$ cat src/rtl/rtype_pkg.sv
// Shared types and constants for the R-type sequencer: FSM states, funct
// encodings, ALU selects, error codes and the HALT sentinel word.
package rtype_pkg;

  typedef enum logic [2:0] {
    IDLE,
    FETCH,
    DECODE,
    EXEC,
    WB,
    HALT
  } state_e;

  localparam logic [5:0] FUNCT_ADD = 6'h20;
  localparam logic [5:0] FUNCT_SUB = 6'h22;
  localparam logic [5:0] FUNCT_AND = 6'h24;
  localparam logic [5:0] FUNCT_OR  = 6'h25;
  localparam logic [5:0] FUNCT_SLT = 6'h2A;
  localparam logic [5:0] FUNCT_NOR = 6'h27;

  localparam logic [2:0] ALU_ADD = 3'd0;
  localparam logic [2:0] ALU_SUB = 3'd1;
  localparam logic [2:0] ALU_AND = 3'd2;
  localparam logic [2:0] ALU_OR  = 3'd3;
  localparam logic [2:0] ALU_SLT = 3'd4;
  localparam logic [2:0] ALU_NOR = 3'd5;

  localparam logic [31:0] HALT_WORD = 32'hFFFF_FFFF;

  localparam logic [1:0] ERR_NONE    = 2'd0;
  localparam logic [1:0] ERR_ILLEGAL = 2'd1;
  localparam logic [1:0] ERR_TIMEOUT = 2'd2;

endpackage

$ cat src/rtl/rtype_decode.sv
// Combinational R-type field decoder: splits the instruction word and maps
// funct to an ALU select, flagging legality and the HALT sentinel.
module rtype_decode
  import rtype_pkg::*;
(
  input  logic [31:0] instr,
  output logic [4:0]  rs,
  output logic [4:0]  rt,
  output logic [4:0]  rd,
  output logic [2:0]  alu_op,
  output logic        legal,
  output logic        is_halt
);

  logic [5:0] opcode;
  logic [5:0] funct;

  always_comb begin
    opcode  = instr[31:26];
    funct   = instr[5:0];
    rs      = instr[25:21];
    rt      = instr[20:16];
    rd      = instr[15:11];
    is_halt = (instr == HALT_WORD);
    legal   = 1'b0;
    alu_op  = ALU_ADD;
    if (opcode == 6'd0) begin
      legal = 1'b1;
      case (funct)
        FUNCT_ADD: alu_op = ALU_ADD;
        FUNCT_SUB: alu_op = ALU_SUB;
        FUNCT_AND: alu_op = ALU_AND;
        FUNCT_OR:  alu_op = ALU_OR;
        FUNCT_SLT: alu_op = ALU_SLT;
        FUNCT_NOR: alu_op = ALU_NOR;
        default:   legal  = 1'b0;
      endcase
    end
  end

endmodule

$ cat src/rtl/rtype_seq_ctrl.sv
// Multi-cycle R-type sequencer: FETCH/DECODE/EXEC/WB loop from pc 0 until a
// HALT word, the retire limit or a fetch timeout. All outputs are registered.
module rtype_seq_ctrl
  import rtype_pkg::*;
#(
  parameter int ADDR_W        = 8,
  parameter int MAX_INSTR     = 255,
  parameter int FETCH_TIMEOUT = 15
) (
  input  logic              clk,
  input  logic              rst,
  input  logic              start,
  output logic              instr_req,
  output logic [ADDR_W-1:0] pc,
  input  logic [31:0]       instr,
  input  logic              instr_valid,
  output logic [4:0]        R_register_1,
  output logic [4:0]        R_register_2,
  output logic [4:0]        W_register,
  output logic              RegEn,
  output logic [2:0]        alu_op,
  output logic              busy,
  output logic              done,
  output logic [1:0]        err,
  output logic [7:0]        retired
);

  localparam logic [7:0] TO_LAST   = 8'(FETCH_TIMEOUT - 1);
  localparam logic [7:0] RET_LIMIT = 8'(MAX_INSTR);

  state_e            state_q, state_d;
  logic [ADDR_W-1:0] pc_q, pc_d;
  logic [31:0]       ir_q, ir_d;
  logic [7:0]        to_cnt_q, to_cnt_d;
  logic [4:0]        rd1_q, rd1_d, rd2_q, rd2_d, wreg_q, wreg_d;
  logic [2:0]        op_q, op_d;
  logic              regen_q, regen_d, req_q, req_d;
  logic              busy_q, busy_d, done_q, done_d;
  logic [1:0]        err_q, err_d;
  logic [7:0]        retired_q, retired_d, retired_inc;

  logic [4:0] dec_rs, dec_rt, dec_rd;
  logic [2:0] dec_op;
  logic       dec_legal, dec_halt;

  rtype_decode u_decode (
    .instr   (ir_q),
    .rs      (dec_rs),
    .rt      (dec_rt),
    .rd      (dec_rd),
    .alu_op  (dec_op),
    .legal   (dec_legal),
    .is_halt (dec_halt)
  );

  always_comb begin
    state_d     = state_q;
    pc_d        = pc_q;
    ir_d        = ir_q;
    to_cnt_d    = to_cnt_q;
    rd1_d       = rd1_q;
    rd2_d       = rd2_q;
    wreg_d      = wreg_q;
    op_d        = op_q;
    regen_d     = 1'b0;
    err_d       = err_q;
    retired_d   = retired_q;
    retired_inc = (retired_q == 8'hFF) ? 8'hFF : retired_q + 8'd1;
    case (state_q)
      IDLE, HALT: begin
        if (start) begin
          state_d   = FETCH;
          pc_d      = '0;
          retired_d = '0;
          err_d     = ERR_NONE;
          to_cnt_d  = '0;
        end
      end
      FETCH: begin
        if (instr_valid) begin
          ir_d     = instr;
          to_cnt_d = '0;
          state_d  = DECODE;
        end else if (to_cnt_q == TO_LAST) begin
          err_d    = ERR_TIMEOUT;
          to_cnt_d = '0;
          state_d  = HALT;
        end else begin
          to_cnt_d = to_cnt_q + 8'd1;
        end
      end
      DECODE: begin
        // The HALT word also advances pc so pc points past the last fetched word.
        if (dec_halt) begin
          pc_d    = pc_q + 1'b1;
          state_d = HALT;
        end else if (!dec_legal) begin
          if (err_q == ERR_NONE) err_d = ERR_ILLEGAL;
          pc_d    = pc_q + 1'b1;
          state_d = FETCH;
        end else begin
          rd1_d   = dec_rs;
          rd2_d   = dec_rt;
          op_d    = dec_op;
          state_d = EXEC;
        end
      end
      EXEC: begin
        wreg_d  = dec_rd;
        regen_d = (dec_rd != 5'd0);
        state_d = WB;
      end
      WB: begin
        retired_d = retired_inc;
        pc_d      = pc_q + 1'b1;
        state_d   = (retired_inc == RET_LIMIT) ? HALT : FETCH;
      end
      default: state_d = IDLE;
    endcase
    req_d  = (state_d == FETCH);
    busy_d = (state_d != IDLE) && (state_d != HALT);
    done_d = (state_d == HALT) && (state_q != HALT);
  end

  always_ff @(posedge clk or posedge rst) begin
    if (rst) begin
      state_q   <= IDLE;
      pc_q      <= '0;
      ir_q      <= '0;
      to_cnt_q  <= '0;
      rd1_q     <= '0;
      rd2_q     <= '0;
      wreg_q    <= '0;
      op_q      <= '0;
      regen_q   <= 1'b0;
      req_q     <= 1'b0;
      busy_q    <= 1'b0;
      done_q    <= 1'b0;
      err_q     <= ERR_NONE;
      retired_q <= '0;
    end else begin
      state_q   <= state_d;
      pc_q      <= pc_d;
      ir_q      <= ir_d;
      to_cnt_q  <= to_cnt_d;
      rd1_q     <= rd1_d;
      rd2_q     <= rd2_d;
      wreg_q    <= wreg_d;
      op_q      <= op_d;
      regen_q   <= regen_d;
      req_q     <= req_d;
      busy_q    <= busy_d;
      done_q    <= done_d;
      err_q     <= err_d;
      retired_q <= retired_d;
    end
  end

  assign instr_req    = req_q;
  assign pc           = pc_q;
  assign R_register_1 = rd1_q;
  assign R_register_2 = rd2_q;
  assign W_register   = wreg_q;
  assign RegEn        = regen_q;
  assign alu_op       = op_q;
  assign busy         = busy_q;
  assign done         = done_q;
  assign err          = err_q;
  assign retired      = retired_q;

endmodule

$ cat config.mk
export PLATFORM = asap7
export DESIGN_NAME = rtype_seq_ctrl
export DESIGN_NICKNAME = d
export VERILOG_FILES = /design/src/rtl/rtype_pkg.sv /design/src/rtl/rtype_decode.sv /design/src/rtl/rtype_seq_ctrl.sv
export SDC_FILE = /design/constraint.sdc
export NUM_CORES = 1
export LEC_CHECK = 0
export ABC_AREA = 1
export BUFFER_PORTS_ARGS = -buffer_cell BUFx2_ASAP7_75t_R
export CAP_MARGIN = 20
export CORE_AREA = 1 1 12.5 12.7
export CORNER = TC
export DETAILED_ROUTE_END_ITERATION = 8
export DIE_AREA = 0 0 13.5 13.7
export GPL_TIMING_DRIVEN = 0
export PLACE_DENSITY = 0.78
export SETUP_SLACK_MARGIN = 30.0
export SKIP_LAST_GASP = 1
export SYNTH_ARGS = -nofsm -noshare
export SYNTH_HDL_FRONTEND = slang
export SYNTH_SLANG_ARGS = --single-unit
$ cat constraint.sdc
# times in ps, capacitances in fF
create_clock -name clk -period 290 [get_ports clk]
set_input_delay 43.5 -clock clk [delete_from_list [all_inputs] [get_ports clk]]
set_output_delay 43.5 -clock clk [all_outputs]
set_load 1 [all_outputs]
==> reports/qor.txt, run 1 <==
number of global-route vias before repair -> 4898
Final Max Slew Viols -> 0
M3 routed WL -> 700 µm
Max Cap Viol -> 0
grt total ovfl -> 0
cells after synthesis -> 507
Tightest Hold Check Type -> input port to flip-flop
First DRT Iteration DRCs -> 59
post-synthesis compound-gate area fraction -> 16.67%
reg2reg start -> ir_q[2]
Setup Skew -> 4.626 ps
Vert. Die Dim -> 13.70 µm
share of post-route cells with drive strength above 1 -> 31.28%
Seq/Total Area, Yosys -> 45.70%
H-tree level count -> 3
total power -> 1.534 mW
global-route wire length before repair -> 2196 µm
Power Dens Cells -> 17110 nW/µm²
post-synthesis xor/xnor area fraction -> 2.562%
Detailed Place HPWL -> 977.8 µm
number of buffers created by CTS -> 9
largest net degree at the start of global routing -> 49
adder-cell share of the synthesized area -> 0%
DP Area -> 81.11 µm²
minimum clock period after layout -> 291.6 ps
post-synthesis simple-gate area fraction -> 27.40%
CTS Sinks -> 83
M4 wire length -> 138 µm
CP Capture Type -> flip-flop
CTS max path bufs -> 2
number of diodes -> 0
failing checks -> setup timing
Slew headroom -> 64.17%
DR WL/cell -> 1.628 µm
Skew-Pair Late Insertion Delay -> 65 ps
final setup margin -> -1.598 ps
largest family of logic cells by synthesized area -> simple AND/OR/NAND/NOR gates
die area -> 185.0 µm²
Clock Tree Root -> BUFx4
CP Max Fanout -> 10
pre-CTS setup slack -> -39.55 ps
status -> finished with violations
via/cell ratio -> 6.049
final net count -> 777
M2 WL -> 464 µm
Worst R2R End -> pc[0]
Netlist cell types -> 30
I/O pin total -> 76
RD Place Congestion -> 0.5400
f_max -> 3429 MHz
reg2reg path depth -> 10
worst reg-to-reg setup slack -> -2 ps
CTS tree -> built
endpoints failing hold -> 0
hold slack -> 7.983 ps
# port buffers -> 75
CTS clock-pin slew for the worst setup and hold paths -> 26 ps
RSZ-0062 raised after global routing -> yes
Hold Path Cell Cnt -> 3
Core Area -> 132.9 µm²
Via Count -> 5027
CP Data Required Time -> 336 ps
syn avg cell area -> 0.1358 µm²
DRT Pass-1 Iters -> 4
flops & latches, synth -> 83
Die X -> 13.50 µm
Period Utilization, post-route -> 100.6%
Synth Warn # -> 1
design area -> 89.67 µm²
slew at the pin with the worst max-slew slack -> 114.7 ps
Arrival @ worst endpoint -> 338 ps
Final Setup Violations -> 1
most common cell after layout, fill and taps aside -> BUFx2
Rows -> 43
Worst Hold Path EP -> ir_q[23]
area delta synth->final -> 30.24%
HP Start -> instr[23]
starting density of the core -> 51.80%
Routed Antenna Nets -> 0
most frequent cells in the layout -> 101 x BUFx2, 92 x NOR2x1, 83 x DFFASRHQNx1, 83 x TIEHIx1, 69 x INVx1
VDD IR max -> 5.617 mV
Pleak -> 66.64 nW
CP Launch Type -> flip-flop
Netlist Area Pre-Place -> 68.85 µm²
Residual DRC -> 0
GR Util All Layers -> 9.117%
Setup CP Type -> flip-flop to flip-flop
DRT Wirelength -> 1353 µm
-- synth_stat cells, drive strengths merged --
library cell,number,area [µm²]
AO21,57,4.986
NAND2,54,5.074
AOI21,12,1.400
OR4,1,0.1021
BUF,13,1.196
XNOR2,2,0.3208
NOR2,99,8.777
OAI21,19,2.216
OR2,1,0.08748
XOR2,9,1.443
OA21,4,0.4082
AND2,7,0.6124
OR3,7,0.6124
OAI22,5,0.7290
NAND3,11,1.764
INV,89,4.039
AND3,15,1.312
AO22,7,0.9185
TIEHI,1,0.04374
AND4,2,0.2041
NOR3,2,0.3208
DFFASRHQN,83,31.46
AO32,7,0.8165
-- state kept, by name, summed over array words and instances, names as in the netlist, 2 cells and up --
| name | flops |
|---|---|
| state_q | 3 |
| retired | 8 |
| W_register | 5 |
| err | 2 |
| to_cnt_q | 8 |
| R_register_1 | 5 |
| pc | 8 |
| alu_op | 3 |
| R_register_2 | 5 |
| ir_q | 32 |
-- stage by stage --
step	setup TNS [ps]	util, %	std cells
final	-1.598	67.46	831
after global routing	-91.12	67.46	831
after CTS	0	66.54	821
after detailed placement	-1039	61.02	751
after global placement	-822.3	60.68	750
after floorplan	-68.80	-	589
-- power breakdown --
group | switching, mW | internal [mW] | total, mW
Sequential | 0.104 | 0.412 | 0.516
Combinational | 0.439 | 0.365 | 0.804
Clock | 0.114 | 0.101 | 0.215
Total | 0.657 | 0.877 | 1.53
-- per-layer routing --
metal / track usage (%) / up-vias / part of all wire (%)
M1: - / 1982 / -
M2: 19.98 / 2702 / 34
M3: 18.53 / 289 / 52
M4: 2.809 / 54 / 10
M5: 3.441 / 0 / 3.6
M6: 0 / 0 / 0
M7: 0 / - / 0
-- kinds of logic (layout without fill, tap and decap cells) --
logic type / Yosys count / after routing
and+or+nand+nor: 199 / 199
AOI/OAI and AO/OA: 111 / 111
buffers and inverters: 102 / 258
DFF: 83 / 83
xor gates and xnor gates: 11 / 11
other: 1 / 83
-- final cells by class --
| class | instances | area, µm² |
|---|---|---|
| fill | 669 | 43.24 |
| multi-input combinational | 321 | 32.97 |
| sequential | 83 | 31.46 |
| timing repair buffer | 141 | 11.56 |
| inverter | 89 | 4.316 |
| tie | 83 | 3.630 |
| tap | 86 | 2.508 |
| clock buffer | 12 | 1.502 |
| buffer | 13 | 1.487 |
| clock inverter | 3 | 0.2333 |
-- timing repair --
action / CTS / global route
setup buffers: 33 / 10
resized for setup: 28 / 11
endpoints found under the setup margin: 75 / 50
pin swaps: 30 / 15
endpoints found under the hold margin: 32 / 0
hold buffers: 22 / 0
-- critical path: stages (launching register included) --
cell and delay (ps):
DFFASRHQNx1 68, BUFx3 28, BUFx3 19, NAND2x1 8, OR3x1 32, INVx1 15
OAI21x1 26, NAND2x2 28, BUFx12f 26, NAND2x2 10, OAI21x1 8
-- how the worst max path moves through the flow --
stage / start / end / slack, ps / cells past startpoint
2_1_floorplan: ir_q[2] / pc[4] / -7 / 10
3_3_place_gp: ir_q[2] / pc[0] / -32 / 10
3_5_place_dp: ir_q[2] / pc[4] / -40 / 10
4_1_cts: ir_q[3] / busy / 5 / 9
5_1_grt: ir_q[2] / pc[0] / -10 / 10
6_report: ir_q[2] / pc[0] / -2 / 10
Power figures use the tool's default switching activity.
==> run 2: changes to the inputs <==
Settings changed: CORE_AREA 1 1 12.5 12.7 to 1 1 12.3 12.5, DIE_AREA 0 0 13.5 13.7 to 0 0 13.3 13.5.
Clock period 290 ps to 310 ps, I/O delays scaled along.
==> run 2 against run 1 <==
  * The run now ends clean
  * Sequential power is 6.0% lower
  * Critical path type unchanged
  * Sequential share of layout area is 0.56 points higher
  * Clock skew is 0.094 ps lower
  * Total power is 8.4% lower
  * Worst hold slack worse by 2.2 ps
==> reports/qor.txt, run 2 (synthesis results as in run 1) <==
status -> complete, no violations
minimum clock period after layout -> 291.2 ps (-0.3578 ps)
number of flip-flops under the largest register name -> 32 (unchanged)
hold slack -> 5.811 ps (-2.172 ps)
CP Data Required Time -> 356 ps (+20 ps)
GR Util All Layers -> 9.436% (+0.32 points)
design area -> 88.27 µm² (-1.6%)
DRT Pass-1 Iters -> 3 (-1)
RSZ-0062 raised after global routing -> yes
global-route wire length before repair -> 2187 µm (-0.41%)
Comb power frac -> 50.5% (-1.9 points)
most common cell after layout, fill and taps aside -> BUFx2
CTS Sinks -> 83 (unchanged)
Period Utilization, post-route -> 93.95% (-6.6 points)
CP Capture Type -> flip-flop
RD Place Congestion -> 0.5469 (+1.3%)
Int Power -> 0.7939 mW (-9.5%)
Core Util, Final -> 69.30% (+1.8 points)
grt total ovfl -> 0 (unchanged)
Tightest Hold Check Type -> input port to asynchronous set/reset pin
switching power of the nets -> 0.6112 mW (-6.9%)
M2 WL -> 487 µm (+5.0%)
endpoints failing hold -> 0 (unchanged)
DRT Wirelength -> 1363 µm (+0.74%)
CP max-delay cell -> DFFASRHQNx1
M4 wire length -> 118 µm (-14%)
Clock Tree Root -> BUFx4
Detailed Place HPWL -> 992.1 µm (+1.5%)
cell total after placement -> 749 (-0.27%)
CP Max Fanout -> 10 (unchanged)
Setup Skew -> 4.532 ps (-0.09434 ps)
GR Layer Usage M2 -> 20.33% (+0.36 points)
Core Area -> 127.4 µm² (-4.2%)
sequential fraction of design power -> 34.5% (+0.9 points)
M3 Track Usage GR -> 19.85% (+1.3 points)
Final Max Slew Viols -> 0 (unchanged)
slew at the pin with the worst max-slew slack -> 130.0 ps (+15.31 ps)
Die X -> 13.30 µm (-1.5%)
most frequent cells in the layout -> 102 x BUFx2, 92 x NOR2x1, 83 x DFFASRHQNx1, 83 x TIEHIx1, 69 x INVx1
CTS clock-pin slew for the worst setup and hold paths -> 26 ps (about the same)
final net count -> 767 (-1.3%)
clock network power share -> 15.0% (+1.0 points)
number of buffers created by CTS -> 9 (unchanged)
Setup CP Type -> flip-flop to flip-flop
CTS max path bufs -> 2 (unchanged)
via/cell ratio -> 6.111 (+1.0%)
I/O pin total -> 76 (unchanged)
area delta synth->final -> 28.21%
GR Util M4 -> 2.780% (-0.030 points)
CP Cell Sequence -> INVx2 > NAND2x2 > NOR2x1 > OAI21x1 > NAND2x1 > OAI21x1 > NAND2x2 > BUFx12f > OAI21x1
final setup margin -> 18.76 ps (+20.36 ps)
starting density of the core -> 54.05% (+2.3 points)
Slew headroom -> 59.38% (-4.8 points)
CTS tree -> built
# port buffers -> 75 (unchanged)
Buf/Inv on CP -> 2 (-2)
Skew-Pair Late Insertion Delay -> 65 ps (about the same)
GRT busiest layer -> M2
Rows -> 42 (-2.3%)
DR WL/cell -> 1.662 µm (+2.1%)
share of post-route cells with drive strength above 1 -> 30.30% (-0.98 points)
First DRT Iteration DRCs -> 39 (-34%)
Power Dens Cells -> 15920 nW/µm² (-7.0%)
number of diodes -> 0 (unchanged)
number of global-route vias before repair -> 4812 (-1.8%)
f_max -> 3434 MHz (+0.12%)
largest net degree at the start of global routing -> 46 (-6.1%)
Sw Ratio -> 43.50% (+0.70 points)
Final Setup Violations -> 0 (-1)
Vert. Die Dim -> 13.50 µm (-1.5%)
Max Cap Viol -> 0 (unchanged)
fill count -> 675 (+0.90%)
Routed Antenna Nets -> 0 (unchanged)
Top delay family on crit path -> flip-flops
Pleak -> 64.06 nW (-3.9%)
Residual DRC -> 0 (unchanged)
pre-CTS setup slack -> -18.96 ps (+20.59 ps)
VDD IR max -> 11.24 mV (+100%)
M3 routed WL -> 711 µm (+1.6%)
CP Launch Type -> flip-flop
Largest Register -> ir_q
Arrival @ worst endpoint -> 338 ps (about the same)
DP Area -> 80.98 µm² (-0.16%)
H-tree level count -> 3 (unchanged)
area of the multi-input gates -> 32.83 µm² (-0.40%)
Crit path largest cell delay -> 83 ps (+15 ps)
critical path's most frequent cell -> OAI21x1
die area -> 179.6 µm² (-2.9%)
Reg area -> 31.46 µm² (unchanged)
Via Count -> 5011 (-0.32%)
Non-Filler Instances -> 820 (-1.3%)
==> run 2: changes by cell type in the layout (fill, tap and decap cells not counted), sizes merged <==
| cell | change |
|---|---|
| INV | +1 |
| BUF | -10 |
==> run 2: cell type report <==
class	count	area share [%]
plain buffers	13	1.487
clock inverters	4	0.4130
flip-flops and latches	83	35.65
well taps	84	2.775
inverters	89	4.807
repair buffers	131	11.86
multi-input cells	321	37.20
tie cells	83	4.113
clock buffers	12	1.701
==> run 2: path summary, 6_finish.rpt <==
check | from | endpoint | slack, ps | cells after the start
setup reg to reg | ir_q[3] | pc[0] | 19 | 9
hold / removal | rst | pc[7] | 6 | 2
hold reg to reg | alu_op[2] | alu_op[2] | 57 | 1
setup / recovery | ir_q[3] | pc[0] | 19 | 9
max in group asynchronous | rst | to_cnt_q[7] | 208 | 3
min in group clk | instr[23] | ir_q[23] | 11 | 3
==> run 2: routing by layer <==
layer	vias up	share of wire (%)
M6	0	0
M1	1964	-
M7	-	0
M5	0	3.4
M3	284	52
M2	2712	36
M4	51	8.7
==> run 2: through the flow <==
| stage | total power [mW] | setup TNS [ps] |
|---|---|---|
| 2_1_floorplan | 0.9978 | 0 |
| 3_3_place_gp | 1.085 | -2556 |
| 3_5_place_dp | 1.097 | -257.3 |
| 4_1_cts | 1.376 | 0 |
| 5_1_grt | 1.457 | 0 |
| 6_report | 1.405 | 0 |
==> run 2: power groups by stage <==
stage / clock [mW] / combinational [mW] / sequential (mW)
after global routing: 0.223 / 0.742 / 0.492
after global placement: 0 / 0.586 / 0.499
after CTS: 0.212 / 0.678 / 0.486
final: 0.211 / 0.709 / 0.485
after detailed placement: 0 / 0.597 / 0.500
after floorplan: 0 / 0.509 / 0.489
==> run 2: worst reg2reg max path, stage by stage (launching register included) <==
cell and delay (ps):
DFFASRHQNx1 83, INVx2 21, NAND2x2 18, NOR2x1 15, OAI21x1 19, NAND2x1 15
OAI21x1 35, NAND2x2 22, BUFx12f 27, OAI21x1 16
==> run 2: timing repair <==
action	in CTS	in global routing
hold buffers	21	0
hold endpoints to repair	21	0
setup buffers	25	9
endpoints found under the setup margin	66	49
gates resized for setup	18	11
pin swaps	16	7
==> run 3: changes to the inputs <==
Settings changed: CORE_AREA 1 1 12.3 12.5 to 1.2 1.2 12.5 12.7, DIE_AREA 0 0 13.3 13.5 to 0 0 13.7 13.9.
==> run 3 against run 2 <==
  * Combinational power grew 2%
  * Final area grew 1.4%
  * Total power grew 0.24%
  * Non-clock buffer count grew 9
  * Via count grew 2.4%
  * Sequential share of layout area shrank 0.48 points
  * Clock power shrank 4%
  * Critical path depth grew 1
  * Final cell count grew 1.1%
  * Critical endpoint is now pc[3]
  * Largest cell class unchanged
  * Largest power group unchanged
==> reports/qor.txt, run 3 (synthesis results as in run 1) <==
Slew headroom -> 55.58% (-3.8 points)
GR Layer Usage M2 -> 19.16% (-1.2 points)
number of buffers created by CTS -> 9 (unchanged)
Clock Tree Root -> BUFx4
switching power of the nets -> 0.6045 mW (-1.1%)
Arrival @ worst endpoint -> 332 ps (-6 ps)
via/cell ratio -> 6.187 (+1.2%)
GR Util M4 -> 2.389% (-0.39 points)
minimum clock period after layout -> 285.4 ps (-5.792 ps)
worst reg-to-reg setup slack -> 25 ps (+6 ps)
Vert. Die Dim -> 13.90 µm (+3.0%)
CP Max Fanout -> 5 (-5)
sequential fraction of design power -> 34.4% (about the same)
Tightest Hold Check Type -> input port to asynchronous set/reset pin
most common cell after layout, fill and taps aside -> BUFx2
DR WL/cell -> 1.662 µm (about the same)
Power Dens Cells -> 15740 nW/µm² (-1.1%)
Setup CP Type -> flip-flop to flip-flop
RSZ-0062 raised after global routing -> yes
Pleak -> 67.29 nW (+5.0%)
cell total after placement -> 749 (unchanged)
number of global-route vias before repair -> 4793 (-0.39%)
Non-Filler Instances -> 829 (+1.1%)
First DRT Iteration DRCs -> 96 (+150%)
fill count -> 636 (-5.8%)
Core Area -> 127.4 µm² (unchanged)
Period Utilization, post-route -> 92.08% (-1.9 points)
largest net degree at the start of global routing -> 43 (-6.5%)
CTS max path bufs -> 2 (unchanged)
Core Util, Final -> 70.25% (+0.95 points)
Final Setup Violations -> 0 (unchanged)
Detailed Place HPWL -> 984.2 µm (-0.80%)
Die X -> 13.70 µm (+3.0%)
CTS Sinks -> 83 (unchanged)
Final Max Slew Viols -> 0 (unchanged)
Rows -> 42 (unchanged)
Largest Register -> ir_q
Via Count -> 5129 (+2.4%)
reg2reg path depth -> 10 (+1)
Skew-Pair Late Insertion Delay -> 66 ps (about the same)
M3 Track Usage GR -> 18.35% (-1.5 points)
final net count -> 776 (+1.2%)
number of diodes -> 0 (unchanged)
slew at the pin with the worst max-slew slack -> 142.1 ps (+12.16 ps)
DRT Wirelength -> 1378 µm (+1.1%)
CTS tree -> built
most frequent cells in the layout -> 103 x BUFx2, 94 x NOR2x1, 83 x DFFASRHQNx1, 83 x TIEHIx1, 69 x INVx1
number of flip-flops under the largest register name -> 32 (unchanged)
Setup Skew -> 5.305 ps (+0.7731 ps)
CP Data Required Time -> 357 ps (about the same)
GRT busiest layer -> M2
RD Place Congestion -> 0.5866 (+7.3%)
total power -> 1.409 mW (+0.24%)
starting density of the core -> 54.05% (unchanged)
status -> complete, no violations
design area -> 89.48 µm² (+1.4%)
DRT Pass-1 Iters -> 4 (+1)
f_max -> 3503 MHz (+2.0%)
global-route wire length before repair -> 2209 µm (+1.0%)
Sw Ratio -> 42.92% (-0.58 points)
pre-CTS setup slack -> -16.26 ps (+2.695 ps)
Residual DRC -> 0 (unchanged)
CP Capture Type -> flip-flop
# port buffers -> 75 (unchanged)
DP Area -> 80.98 µm² (unchanged)
Crit path largest cell delay -> 78 ps (-5 ps)
CP Launch Type -> flip-flop
final setup margin -> 24.55 ps (+5.792 ps)
CTS clock-pin slew for the worst setup and hold paths -> 27 ps (about the same)
CP max-delay cell -> DFFASRHQNx1
Int Power -> 0.8041 mW (+1.3%)
clock network power share -> 14.4% (-0.6 points)
VDD IR max -> 9.009 mV (-20%)
die area -> 190.4 µm² (+6.1%)
Routed Antenna Nets -> 0 (unchanged)
CP Cell Sequence -> BUFx3 > NAND2x1 > OR3x1 > INVx1 > OAI21x1 > BUFx6f > NAND2x2 > BUFx6f > NAND2x2 > OAI21x1
GR Util All Layers -> 8.840% (-0.60 points)
endpoints failing hold -> 0 (unchanged)
TNS Setup -> 0 ps (unchanged)
area delta synth->final -> 29.97%
grt total ovfl -> 0 (unchanged)
Max Cap Viol -> 0 (unchanged)
hold slack -> 6.471 ps (+0.6603 ps)
share of post-route cells with drive strength above 1 -> 31.01% (+0.71 points)
I/O pin total -> 76 (unchanged)
Comb power frac -> 51.2% (+0.7 points)
H-tree level count -> 3 (unchanged)
run 3: changes by cell type in the layout (fill, tap and decap cells not counted), moves of 2 or more:
| cell | delta |
|---|---|
| BUFx6f | +3 |
| BUFx4f | +2 |
| NOR2x2 | -2 |
| BUFx3 | +2 |
| BUFx12f | +2 |
| NOR2x1 | +2 |
run 3: metal layers:
| metal | wire length (µm) | part of all wire, % |
|---|---|---|
| M7 | 0 | 0 |
| M6 | 0 | 0 |
| M4 | 135 | 9.8 |
| M5 | 54 | 3.9 |
| M3 | 699 | 51 |
| M2 | 489 | 35 |
run 3: final timing paths:
check,endpoint,startpoint
worst max register to register,pc[3],ir_q[3]
worst max-delay path,pc[3],ir_q[3]
min in group clk,ir_q[20],instr[20]
max in group asynchronous,W_register[3],rst
worst min register to register,alu_op[2],alu_op[2]
worst min-delay path,pc[7],rst
run 3: final cells by class:
| class | instances | area [µm²] | area share [%] |
|---|---|---|---|
| Buffer | 13 | 1.516 | 1.695 |
| Timing Repair Buffer | 140 | 11.63 | 13.00 |
| Clock buffer | 13 | 1.545 | 1.727 |
| Multi-Input combinational cell | 321 | 32.78 | 36.63 |
| Inverter | 89 | 4.228 | 4.725 |
| Tap cell | 84 | 2.449 | 2.737 |
| Tie cell | 83 | 3.630 | 4.057 |
| Sequential cell | 83 | 31.46 | 35.16 |
| Clock inverter | 3 | 0.2333 | 0.2607 |
run 3: worst max-delay path, delay by kind of cell (launching register included):
kind                   cells  cell delay (ps)
AOI/OAI and AO/OA          2               24
buffers and inverters      4               93
DFF                        1               78
and+or+nand+nor            4               67
run 3: power groups by stage:
stage / combinational, mW / sequential (mW) / clock [mW]
2_1_floorplan: 0.509 / 0.489 / 0
3_3_place_gp: 0.587 / 0.499 / 0
3_5_place_dp: 0.596 / 0.500 / 0
4_1_cts: 0.684 / 0.483 / 0.205
5_1_grt: 0.756 / 0.491 / 0.216
6_report: 0.721 / 0.484 / 0.203
run 3: timing repair:
item / 4_1_cts / 5_1_grt
pin swaps: 12 / 11
setup buffers: 30 / 11
endpoints found under the setup margin: 66 / 49
endpoints found under the hold margin: 21 / 0
hold buffers: 21 / 0
gates resized for setup: 16 / 19
cloned: 2 / 0
